### src/rtl/vga_sync_detect.sv
// vga_sync_detect: measures HSYNC/VSYNC timing (totals, sync widths, polarities)
// on the pixel clock and reports LOCKED once consecutive frames measure alike.
// Optional feature macro: VGA_SYNC_DETECT_FILTER_EN adds a 3-sample majority
// filter on both sync inputs, rejecting single-cycle glitches (+2 cycles latency).
module vga_sync_detect #(
    parameter int unsigned LOCK_FRAMES = 2
) (
    input  logic        CLK,
    input  logic        RST,
    input  logic        HSYNC_IN,
    input  logic        VSYNC_IN,
    output logic [11:0] H_TOTAL,
    output logic [7:0]  H_SYNC,
    output logic        H_POL,
    output logic [11:0] V_TOTAL,
    output logic [7:0]  V_SYNC,
    output logic        V_POL,
    output logic        MEAS_STB,
    output logic        LOCKED
);
    localparam logic [11:0] CNT_MAX = 12'hFFF;
    localparam logic [3:0]  LOCK_N  = 4'(LOCK_FRAMES);

    typedef enum logic [1:0] {
        IDLE = 2'd0,
        ACQ  = 2'd1,
        LOCK = 2'd2
    } state_e;

    function automatic logic [11:0] sat_inc(input logic [11:0] v);
        return (v == CNT_MAX) ? v : v + 12'd1;
    endfunction

    function automatic logic [7:0] sat8(input logic [11:0] v);
        return (v > 12'd255) ? 8'hFF : v[7:0];
    endfunction

    logic hs_in_s, vs_in_s;
    logic hs_q, vs_q, hs_prev_q, vs_prev_q;

    // Register the sync levels and keep a one-cycle-delayed copy for edge detection.
    // NOTE: sequential state uses non-blocking (<=) so every flop samples pre-edge values.
    always_ff @(posedge CLK) begin
        if (!RST) begin
            hs_q      <= 1'b0;
            vs_q      <= 1'b0;
            hs_prev_q <= 1'b0;
            vs_prev_q <= 1'b0;
        end else begin
            hs_q      <= hs_in_s;
            vs_q      <= vs_in_s;
            hs_prev_q <= hs_q;
            vs_prev_q <= vs_q;
        end
    end

`ifdef VGA_SYNC_DETECT_FILTER_EN
    logic [2:0] hs_sh_q, vs_sh_q;

    assign hs_in_s = (hs_sh_q[0] & hs_sh_q[1]) | (hs_sh_q[0] & hs_sh_q[2]) | (hs_sh_q[1] & hs_sh_q[2]);
    assign vs_in_s = (vs_sh_q[0] & vs_sh_q[1]) | (vs_sh_q[0] & vs_sh_q[2]) | (vs_sh_q[1] & vs_sh_q[2]);

    // Raw input samples feeding the majority vote; bit 0 is the newest.
    always_ff @(posedge CLK) begin
        if (!RST) begin
            hs_sh_q <= 3'b000;
            vs_sh_q <= 3'b000;
        end else begin
            hs_sh_q <= {hs_sh_q[1:0], HSYNC_IN};
            vs_sh_q <= {vs_sh_q[1:0], VSYNC_IN};
        end
    end
`else
    assign hs_in_s = HSYNC_IN;
    assign vs_in_s = VSYNC_IN;
`endif

    logic hs_rise, hs_tgl, vs_rise;
    assign hs_rise = hs_q & ~hs_prev_q;
    assign hs_tgl  = hs_q ^ hs_prev_q;
    assign vs_rise = vs_q & ~vs_prev_q;

    // ph_cnt_q counts cycles of the current HSYNC level; at a rising edge it holds
    // the just-finished low phase, so no separate low-length register is needed.
    logic [11:0] ph_cnt_q, ph_cnt_d, hi_len_q, hi_len_d;
    logic [11:0] ln_total_q, ln_total_d;
    logic [7:0]  ln_sync_q, ln_sync_d;
    logic        ln_pol_q, ln_pol_d;
    logic        unstable_q, unstable_d;
    logic [11:0] vhi_q, vhi_d, vlo_q, vlo_d;

    logic [12:0] line_sum, frame_sum;
    logic [11:0] line_len, line_min, frame_len, frame_min;
    assign line_sum  = {1'b0, hi_len_q} + {1'b0, ph_cnt_q};
    assign line_len  = line_sum[12] ? CNT_MAX : line_sum[11:0];
    assign line_min  = (hi_len_q <= ph_cnt_q) ? hi_len_q : ph_cnt_q;
    assign frame_sum = {1'b0, vhi_q} + {1'b0, vlo_q};
    assign frame_len = frame_sum[12] ? CNT_MAX : frame_sum[11:0];
    assign frame_min = (vhi_q <= vlo_q) ? vhi_q : vlo_q;

    state_e state_q, state_d;
    logic   timeout, load, meas_match;
    assign timeout = (ph_cnt_q == CNT_MAX) | (vhi_q == CNT_MAX) | (vlo_q == CNT_MAX);
    assign load    = vs_rise & (state_q != IDLE) & ~timeout;

    logic [11:0] h_total_q, v_total_q;
    logic [7:0]  h_sync_q, v_sync_q;
    logic        h_pol_q, v_pol_q, meas_stb_q;

    assign meas_match = (ln_total_q == h_total_q) && (ln_sync_q == h_sync_q) &&
                        (ln_pol_q == h_pol_q) && (frame_len == v_total_q) &&
                        (sat8(frame_min) == v_sync_q) && ((vhi_q <= vlo_q) == v_pol_q);

    // Next-state for the phase/line counters, per-line measurement and stability flag.
    // NOTE: every always_comb output gets a default first, so no latch can be inferred.
    always_comb begin
        ph_cnt_d   = hs_tgl ? 12'd1 : sat_inc(ph_cnt_q);
        hi_len_d   = hi_len_q;
        ln_total_d = ln_total_q;
        ln_sync_d  = ln_sync_q;
        ln_pol_d   = ln_pol_q;
        unstable_d = unstable_q;
        vhi_d      = vhi_q;
        vlo_d      = vlo_q;

        if (hs_tgl && !hs_q) hi_len_d = ph_cnt_q;
        if (hs_rise) begin
            ln_total_d = line_len;
            ln_sync_d  = sat8(line_min);
            ln_pol_d   = (hi_len_q <= ph_cnt_q);
        end

        // The frame closes before a coincident HSYNC edge, which opens the new frame.
        if (vs_rise) unstable_d = 1'b0;
        if (hs_rise && (line_len != ln_total_q)) unstable_d = 1'b1;

        if (vs_rise) begin
            vhi_d = {11'd0, hs_rise};
            vlo_d = 12'd0;
        end else if (hs_rise) begin
            if (vs_q) vhi_d = sat_inc(vhi_q);
            else      vlo_d = sat_inc(vlo_q);
        end
    end

    // Measurement registers and output latches loaded at frame end.
    always_ff @(posedge CLK) begin
        if (!RST) begin
            ph_cnt_q   <= 12'd0;
            hi_len_q   <= 12'd0;
            ln_total_q <= 12'd0;
            ln_sync_q  <= 8'd0;
            ln_pol_q   <= 1'b0;
            unstable_q <= 1'b0;
            vhi_q      <= 12'd0;
            vlo_q      <= 12'd0;
            h_total_q  <= 12'd0;
            h_sync_q   <= 8'd0;
            h_pol_q    <= 1'b0;
            v_total_q  <= 12'd0;
            v_sync_q   <= 8'd0;
            v_pol_q    <= 1'b0;
            meas_stb_q <= 1'b0;
        end else begin
            ph_cnt_q   <= ph_cnt_d;
            hi_len_q   <= hi_len_d;
            ln_total_q <= ln_total_d;
            ln_sync_q  <= ln_sync_d;
            ln_pol_q   <= ln_pol_d;
            unstable_q <= unstable_d;
            vhi_q      <= vhi_d;
            vlo_q      <= vlo_d;
            meas_stb_q <= load;
            if (load) begin
                h_total_q <= ln_total_q;
                h_sync_q  <= ln_sync_q;
                h_pol_q   <= ln_pol_q;
                v_total_q <= frame_len;
                v_sync_q  <= sat8(frame_min);
                v_pol_q   <= (vhi_q <= vlo_q);
            end
        end
    end

    logic [3:0] match_cnt_q, match_cnt_d;
    logic       first_q, first_d;

    // Lock FSM next-state: timeout dominates, the first frame after arm is only stored.
    always_comb begin
        state_d     = state_q;
        match_cnt_d = match_cnt_q;
        first_d     = first_q;
        if (timeout) begin
            state_d     = IDLE;
            match_cnt_d = 4'd0;
            first_d     = 1'b0;
        end else begin
            case (state_q)
                IDLE: if (vs_rise) begin
                    state_d     = ACQ;
                    match_cnt_d = 4'd0;
                    first_d     = 1'b1;
                end
                ACQ: if (load) begin
                    if (first_q) begin
                        first_d     = 1'b0;
                        match_cnt_d = 4'd0;
                    end else if (meas_match && !unstable_q) begin
                        match_cnt_d = match_cnt_q + 4'd1;
                        if (match_cnt_q + 4'd1 == LOCK_N) state_d = LOCK;
                    end else begin
                        match_cnt_d = 4'd0;
                    end
                end
                LOCK: if (load && (!meas_match || unstable_q)) begin
                    state_d     = ACQ;
                    match_cnt_d = 4'd0;
                end
                default: state_d = IDLE;
            endcase
        end
    end

    // Lock FSM state register.
    always_ff @(posedge CLK) begin
        if (!RST) begin
            state_q     <= IDLE;
            match_cnt_q <= 4'd0;
            first_q     <= 1'b0;
        end else begin
            state_q     <= state_d;
            match_cnt_q <= match_cnt_d;
            first_q     <= first_d;
        end
    end

    assign H_TOTAL  = h_total_q;
    assign H_SYNC   = h_sync_q;
    assign H_POL    = h_pol_q;
    assign V_TOTAL  = v_total_q;
    assign V_SYNC   = v_sync_q;
    assign V_POL    = v_pol_q;
    assign MEAS_STB = meas_stb_q;
    assign LOCKED   = (state_q == LOCK);
endmodule
### config.mk
export PLATFORM = asap7
export DESIGN_NAME = vga_sync_detect
export DESIGN_NICKNAME = d
export VERILOG_FILES = /design/src/rtl/vga_sync_detect.sv
export SDC_FILE = /design/constraint.sdc
export NUM_CORES = 1
export LEC_CHECK = 0
export BUFFER_PORTS_ARGS = -buffer_cell BUFx2_ASAP7_75t_R
export CAP_MARGIN = 20
export CORE_MARGIN = 1.5
export CORE_UTILIZATION = 30
export CORNER = BC
export CTS_BUF_LIST = BUFx8_ASAP7_75t_R BUFx16f_ASAP7_75t_R
export DETAILED_ROUTE_END_ITERATION = 16
export GPL_TIMING_DRIVEN = 1
export HOLD_SLACK_MARGIN = 15.0
export PLACE_DENSITY_LB_ADDON = 0.12
export SYNTH_ARGS = -nofsm -noshare
export SYNTH_HDL_FRONTEND = slang
export SYNTH_SLANG_ARGS = --single-unit
### constraint.sdc
# times in ps, capacitances in fF
create_clock -name CLK -period 535 [get_ports CLK]
set_input_delay 0 -clock CLK [delete_from_list [all_inputs] [get_ports CLK]]
set_output_delay 0 -clock CLK [all_outputs]
set_load 1 [all_outputs]
==> results of run 1 <==
[worst max-delay path, stage by stage (launching register included)]
cell and delay (ps):
DFFHQNx1 51, NOR2x1 16, FAx1 21, FAx1 21, INVx1 17, MAJx2 23
MAJx2 22, MAJx2 21, MAJx2 22, MAJx2 21, MAJx2 21, FAx1 15
INVx1 17, FAx1 51, INVx1 9, AO22x1 19, AO21x1 16, OA21x2 12
OR5x1 25, OR4x1 26, OR3x1 20, AO32x1 22
[kinds of logic (layout without fill, tap and decap cells)]
logic type	Yosys count	count (layout)	synth area share, %
AO/OA/AOI/OAI	250	250	23.3
XOR/XNOR	53	53	6.90
adder cells (fa/ha/maj)	33	33	3.91
buffers and inverters	207	231	9.66
flip-flops	124	124	29.2
AND/OR/NAND/NOR	364	364	27.0
[registers in the layout, summed over array words and instances (netlist names), 2 cells and up]
signal       cells
vlo_q           12
state_q          2
H_TOTAL         12
ln_sync_q        8
match_cnt_q      4
ph_cnt_q        12
vhi_q           12
hi_len_q        12
V_SYNC           8
ln_total_q      12
H_SYNC           8
V_TOTAL         12
[synthesized netlist by cell type (all sizes together), types with 14 or more instances]
| master | n |
|---|---|
| INV | 130 |
| DFFHQN | 124 |
| NAND2 | 94 |
| OA211 | 78 |
| BUF | 77 |
| AO21 | 62 |
| AND3 | 59 |
| AND2 | 45 |
| OR2 | 44 |
| XNOR2 | 44 |
| OR3 | 37 |
| MAJ | 26 |
| OA21 | 23 |
| OR4 | 22 |
| AO221 | 20 |
| AND4 | 19 |
| NOR2 | 19 |
| OR5 | 14 |
[power groups by stage]
| stage | Combinational, mW | Clock, mW | Sequential (mW) |
|---|---|---|---|
| after detailed placement | 0.147 | 0 | 0.392 |
| after floorplan | 0.129 | 0 | 0.387 |
| after global placement | 0.148 | 0 | 0.392 |
| final | 0.149 | 0.527 | 0.382 |
| after CTS | 0.150 | 0.536 | 0.382 |
| after global routing | 0.157 | 0.548 | 0.383 |
[per-layer routing]
metal / share of wire, % / vias to the layer above
M1: - / 3609
M2: 48 / 5297
M3: 45 / 358
M4: 4.9 / 43
M5: 1.7 / 0
M6: 0 / 0
M7: 0 / -
[per-stage QoR]
step                      utilization [%]  std cells  instance area (um^2)
after floorplan                         -       1031                   124
after global placement               31.0       1156                   126
after detailed placement             31.1       1157                   126
after CTS                            33.1       1203                   134
after global routing                 33.1       1203                   134
final                                33.1       1203                   134
[final timing paths]
path	slack, ps	depth (start not counted)	endpoint
setup / recovery	42	21	unstable_q
setup reg to reg	42	21	unstable_q
hold / removal	32	2	MEAS_STB
hold reg to reg	45	2	unstable_q
[final cells by class]
class	count	area [um^2]	area share, %
Multi-Input combinational cell	700	75.7	56.5
Timing Repair Buffer	69	5.21	3.88
Clock buffer	20	6.27	4.67
Sequential cell	124	36.2	27.0
Tap cell	148	4.32	3.22
Inverter	130	5.69	4.24
Clock inverter	12	0.787	0.587
==> impl_metrics.tcl, run 1 <==
set metrics [dict create \
    hp-class "in -> reg" \
    peakVddDrop_mv 3.46 \
    cts_setup_buffers 0 \
    cts_tree "built" \
    grt_max_degree 78 \
    grt_usage_pct 6.79 \
    synth_area_um2 124 \
    pwr_density_cell_nw_per_um2 7890 \
    ys_types 44 \
    clockRootBuffer "BUFx8" \
    ioPinCount 48 \
    port_buffers 47 \
    diodes 0 \
    timing.hold.ws_ps 32.2 \
    insertion_delay_ps 61 \
    avgSynthCellArea_um2 0.120 \
    grt_pass1_vias 8218 \
    crit_path_end_kind "register" \
    wl_m2_mm 1.46 \
    tightest_slew_ps 200 \
    core_area_um2 406 \
    hold_buffers 14 \
    fin_tns_setup_ps 0 \
    vias_per_cell 7.74 \
    power.share.clock_pct 49.8 \
    dp_slack_ps 37.4 \
    synth.top_cell.area_share_pct 29.2 \
    synth_nets 1042 \
    p_switching_uw 269 \
    hp-start "RST" \
    rsz0062_at_grt "false" \
    start_kind "register" \
    slew_headroom_pct 37.4 \
    finalMaxSlewViolations 0 \
    firstDrtPassIters 4 \
    top_usage_layer "M2" \
    clk_pin_slew_worst_paths_ps 10 \
    numCtsBuffers 17 \
    fin_nets 1053 \
    synthCells 1031 \
    crit_type "reg -> reg" \
    wl_m3_mm 1.39 \
    ys_seq_area_share_pct 29.2 \
    drive_above_1_share_pct 35.5 \
    gp_congestion 0.556 \
    yosysWarningCount 1 \
    antenna_left 0 \
    grt_use_m2_pct 17.5 \
    outcome "complete, no violations" \
    cts.sinks 124 \
    grt_overflow_total 0 \
    start_util_pct 30.5 \
    asyncSetResetFlopFracSynth_pct 0 \
    p_total_mw 1.06 \
    cts.repair.resized 0 \
    p_leak_nw 94.1 \
    r2r_start "hi_len_q[0]" \
    pwr-share-comb_pct 14.1 \
    die_y_um 23.3 \
    power.internal_uw 789 \
    arrival_ps 550 \
    setup_slack_ps 41.6 \
    worst-endpoint-required_ps 592 \
    rows 74 \
    wirelength_mm 3.05 \
    crit_fanout 5 \
    drt_iter0_drc 284 \
    post-dp-hpwl_mm 2.23 \
    clock_path_buffers 2 \
    dieArea_um2 544 \
    final_cell_mix "135 x INVx1, 124 x DFFHQNx1, 93 x NAND2x1" \
    setup_viol 0 \
    m4_usage_pct 1.46 \
    p_sw_share_pct 25.4 \
    die_x_um 23.3 \
    ys.flop_type "DFFHQNx1" \
    fin_crit_sh_pct 92.2 \
    ctsHtreeMaxLevel 4 \
    final_common_cell "INVx1" \
    grtUsagem3_pct 12.5 \
    vias 9307 \
    maxCapViolations 0 \
    hold_violations 0 \
    crit_start "hi_len_q[0]" \
    syn_to_final_growth_pct 8.31 \
    grt_pass1_wl_mm 4.60 \
    yosysTopAreaCell "DFFHQNx1" \
    p_seq_share_pct 36.1 \
    drc 0 \
    wl_m4_um 151 \
    clock-skew-final_ps 6.09 \
    max_freq_mhz 2030 \
    wl_per_cell_um 2.54 \
    yosys_register_bits 124 \
    fillCellCount 1945 \
    synth.area.top_cells "DFFHQNx1 29%, OA211x2 7.3%, NAND2x1 6.6%, XNOR2x2 5.3%, INVx1 4.6%" \
    post-route-min-period_ps 493 \
]
(Power assumes the default switching activity.)
==> inputs of run 2 (changes only) <==
- BUFFER_PORTS_ARGS: -buffer_cell BUFx2_ASAP7_75t_R -> -buffer_cell BUFx3_ASAP7_75t_R
- REMOVE_ABC_BUFFERS: unset -> 1
==> run 2 against run 1 <==
Compared with the run above: global-route usage up 0.13 points; non-clock buffer count grew 1; die area stayed put; combinational power barely moved; register-to-register slack lost 8 ps; clock skew grew 1.8 ps; power increased by 2.1%; sequential power barely moved; sequential share of layout area fell by 0.32 points.
==> impl_metrics.tcl, run 2 (synthesis gave the netlist of run 1 again) <==
set metrics [dict create \
    fillCellCount 1949 \
    start_kind "register" \
    max_freq_mhz 1990 \
    die_y_um 23.3 \
    crit_type "reg -> reg" \
    worst-endpoint-required_ps 589 \
    clockRootBuffer "BUFx8" \
    ioPinCount 48 \
    gp_congestion 0.563 \
    cts_tree "built" \
    ctsHtreeMaxLevel 4 \
    p_leak_nw 96.2 \
    grt_overflow_total 0 \
    grt_max_degree 78 \
    peakVddDrop_mv 2.26 \
    placed_area_um2 127 \
    firstDrtPassIters 4 \
    clk_pin_slew_worst_paths_ps 10 \
    core_area_um2 406 \
    start_util_pct 30.5 \
    tightest_slew_ps 181 \
    insertion_delay_ps 62 \
    drive_above_1_share_pct 36.1 \
    hold_violations 0 \
    dieArea_um2 544 \
    vias 9159 \
    arrival_ps 556 \
    post-route-min-period_ps 502 \
    rsz0062_at_grt "false" \
    grt_usage_pct 6.91 \
    crit_path_end_kind "register" \
    cts.sinks 124 \
    vias_per_cell 7.61 \
    clock-skew-final_ps 7.85 \
    wirelength_mm 3.10 \
    fin_crit_sh_pct 93.8 \
    die_x_um 23.3 \
    diodes 0 \
    clock_path_buffers 2 \
    fin_tns_setup_ps 0 \
    maxCapViolations 0 \
    drt_iter0_drc 220 \
    slew_headroom_pct 43.5 \
    p_total_mw 1.08 \
    port_buffers 47 \
    final_common_cell "INVx1" \
    drc 0 \
    final_cell_mix "130 x INVx1, 124 x DFFHQNx1, 93 x NAND2x1" \
    crit_fanout 5 \
    grt_pass1_wl_mm 4.67 \
    syn_to_final_growth_pct 9.60 \
    setup_viol 0 \
    wl_per_cell_um 2.58 \
    outcome "complete, no violations" \
    final_cell_area_um2 136 \
    post-dp-hpwl_mm 2.27 \
    finalMaxSlewViolations 0 \
    pwr_density_cell_nw_per_um2 7960 \
    rows 74 \
    fin_nets 1054 \
    numCtsBuffers 17 \
    grt_pass1_vias 8169 \
    hp-class "in -> reg" \
    antenna_left 0 \
]
## run 2: cell types whose count changed in the layout (fill, tap and decap cells not counted), sizes merged
cell	change
CKINVDC	+2
INV	-2
BUF	+1
## run 2: final cells by class
cell class	instances	area [um^2]	share of cell area (%)
timing repair buffer	70	6.04	4.45
multi-input combinational	700	75.7	55.8
inverter	130	5.69	4.19
clock inverter	12	1.56	1.15
clock buffer	20	6.27	4.62
sequential	124	36.2	26.6
tap	148	4.32	3.18
## run 2: path summary, 6_finish.rpt
| kind | startpoint | to | slack, ps | cells after the start |
|---|---|---|---|---|
| max reg2reg | hi_len_q[0] | unstable_q | 33 | 21 |
| max | hi_len_q[0] | unstable_q | 33 | 21 |
| min | RST | hs_q | 13 | 4 |
| min reg2reg | unstable_q | unstable_q | 44 | 2 |
## run 2: repair_timing
item / in CTS / in global routing
resized for setup: 0 / 0
setup buffers: 0 / 0
hold buffers: 14 / 0
hold endpoints to repair: 26 / 0
## run 2: through the flow
stage               setup slack, ps  hold slack, ps  std cells  util, %
finish                         33.3            12.6       1204     33.5
global route                   16.9            17.4       1204     33.5
CTS                            33.2            15.6       1204     33.5
detailed placement             32.8            13.5       1158     31.3
global placement               36.9            13.3       1157     31.2
floorplan                      44.4           0.233        954        -
## run 2: power breakdown
part           switching [mW]  total [mW]  internal (mW)
clock network           0.199       0.550          0.351
logic                  0.0698       0.149         0.0788
registers              0.0148       0.382          0.367
total                   0.284        1.08          0.797
## run 2: layer usage
metal / routed length, um / share of wire, % / GRT usage, % / vias up
M1: - / - / - / 3610
M2: 1500 / 48 / 18.3 / 5166
M4: 195 / 6.3 / 2.02 / 46
M3: 1350 / 44 / 12.1 / 337
M7: 0 / 0 / 0 / -
M5: 50 / 1.6 / 1.48 / 0
M6: 0 / 0 / 0 / 0
## run 2: worst max-delay path: stages (launching register included)
cell      delay, ps
DFFHQNx1         52
NOR2x1           16
FAx1             20
FAx1             21
INVx1            17
MAJx2            23
MAJx2            22
MAJx2            21
MAJx2            22
MAJx2            21
MAJx2            21
FAx1             15
INVx1            17
FAx1             55
INVx1             9
AO22x1           19
AO21x1           16
OA21x2           12
OR5x1            26
OR4x1            27
OR3x1            20
AO32x1           22
==> inputs of run 3 (changes only) <==
- RECOVER_POWER: unset -> 50
==> run 3 against run 2 <==
Compared with the run above: global-route usage is the same; via count grew 0.33%; power is essentially flat; critical path depth is the same; largest power group unchanged; first-iteration DRC count up 0.45%; core utilization down 0.17 points; clock skew fell by 0.15 ps; register-to-register slack barely moved; hold slack better by 8.2 ps.
==> impl_metrics.tcl, run 3 (synthesis gave the netlist of run 1 again) <==
set metrics [dict create \
    fillCellCount 1964 \
    wl_m4_um 197 \
    clock-skew-final_ps 7.70 \
    ioPinCount 48 \
    post-dp-hpwl_mm 2.27 \
    insertion_delay_ps 62 \
    firstDrtPassIters 6 \
    cts.repair.resized 0 \
    drc 0 \
    vias 9189 \
    post-route-min-period_ps 503 \
    wirelength_mm 3.12 \
    wl_per_cell_um 2.59 \
    start_kind "register" \
    ctsHtreeMaxLevel 4 \
    grt_max_degree 78 \
    final_common_cell "INVx1" \
    slew_headroom_pct 33.1 \
    start_util_pct 30.5 \
    diodes 0 \
    crit_path_end_kind "register" \
    rsz0062_at_grt "false" \
    dieArea_um2 544 \
    drive_above_1_share_pct 36.1 \
    holdPathStages 8 \
    antenna_left 0 \
    ff2ff_path_depth 21 \
    drt_iter0_drc 221 \
    rows 74 \
    peakVddDrop_mv 2.26 \
    tightest_slew_ps 214 \
    grt_overflow_total 0 \
    outcome "complete, no violations" \
    worst-endpoint-required_ps 589 \
    top_layer "M5" \
    p_leak_nw 94.7 \
    timing.rr.end "unstable_q" \
    fin_crit_sh_pct 94.0 \
    wl_m2_mm 1.50 \
    pwr_density_cell_nw_per_um2 7990 \
    hold_violations 0 \
    hp-class "in -> reg" \
    final_cell_mix "130 x INVx1, 124 x DFFHQNx1, 93 x NAND2x1" \
    numCtsBuffers 17 \
    gp_congestion 0.563 \
    finalMaxSlewViolations 0 \
    crit_type "reg -> reg" \
    vias_per_cell 7.63 \
    seq_area_um2 36.2 \
    arrival_ps 557 \
    cts.sinks 124 \
    fin_nets 1054 \
    die_x_um 23.3 \
    port_buffers 47 \
    grt_pass1_wl_mm 4.67 \
    maxCapViolations 0 \
    clockRootBuffer "BUFx8" \
    crit_start "hi_len_q[0]" \
    die_y_um 23.3 \
    rrSetupSlack_ps 32 \
    cts_setup_buffers 0 \
    clk_pin_slew_worst_paths_ps 10 \
    r2r_start "hi_len_q[0]" \
    max_freq_mhz 1990 \
    wl_m3_mm 1.38 \
    timing.hold.ws_ps 20.8 \
    core_area_um2 406 \
    fin_tns_setup_ps 0 \
    setup_viol 0 \
    grt_pass1_vias 8169 \
    clock_path_buffers 2 \
    syn_to_final_growth_pct 9.05 \
    cp-endpoint "unstable_q" \
    grt_usage_pct 6.91 \
    cts_tree "built" \
    crit_fanout 5 \
    multi_input_area_um2 75.7 \
]
==> run 3: cell count changes in the layout (fill, tap and decap cells not counted) <==
cell	before	now
BUFx3	55	8
BUFx2	14	61
==> run 3: worst min-delay path by stage <==
stage	slack [ps]	endpoint	start
floorplan	0.2	ph_cnt_q[0]	RST
finish	21	hs_q	HSYNC_IN
CTS	16	hs_q	HSYNC_IN
global route	19	hs_q	HSYNC_IN
global placement	13	hs_q	HSYNC_IN
detailed placement	14	hs_q	HSYNC_IN
==> run 3: critical path: stages (launching register included) <==
cell,delay [ps]
DFFHQNx1,52
NOR2x1,16
FAx1,20
FAx1,21
INVx1,17
MAJx2,23
MAJx2,22
MAJx2,21
MAJx2,22
MAJx2,21
MAJx2,21
FAx1,15
INVx1,17
FAx1,55
INVx1,9
AO22x1,19
AO21x1,16
OA21x2,12
OR5x1,26
OR4x1,27
OR3x1,20
AO32x1,22
==> run 3: repair_timing <==
action / 4_1_cts / 5_1_grt
endpoints found under the hold margin: 26 / 0
hold buffers: 14 / 0
endpoints found under the setup margin: 0 / 0
==> run 3: power breakdown <==
part / leakage (nW) / internal, mW / switching (mW) / total (mW)
registers: 20.3 / 0.367 / 0.0148 / 0.382
clock network: 7.24 / 0.351 / 0.199 / 0.550
logic: 67.1 / 0.0776 / 0.0698 / 0.148
==> run 3: area by class of cell <==
type | instances | area share (%)
clock inverter | 12 | 1.15
clock buffer | 20 | 4.64
tap | 148 | 3.19
inverter | 130 | 4.21
timing repair buffer | 70 | 3.96
multi-input combinational | 700 | 56.1
sequential | 124 | 26.8
==> run 3: stage by stage <==
step	setup WS, ps	cell area [um^2]	utilization, %	cells	power, mW
after global placement	36.9	127	31.2	1157	0.540
after detailed placement	32.8	127	31.3	1158	0.539
after global routing	16.8	135	33.3	1204	1.11
final	32.2	135	33.3	1204	1.08
after CTS	33.2	136	33.5	1204	1.09
after floorplan	44.4	118	-	954	0.509
==> run 3: per-layer routing <==
metal  GRT usage, %  vias to the layer above
M6                0                        0
M1                -                     3608
M4             2.02                       43
M5             1.48                        0
M7                0                        -
M3             12.1                      335
M2             18.3                     5203
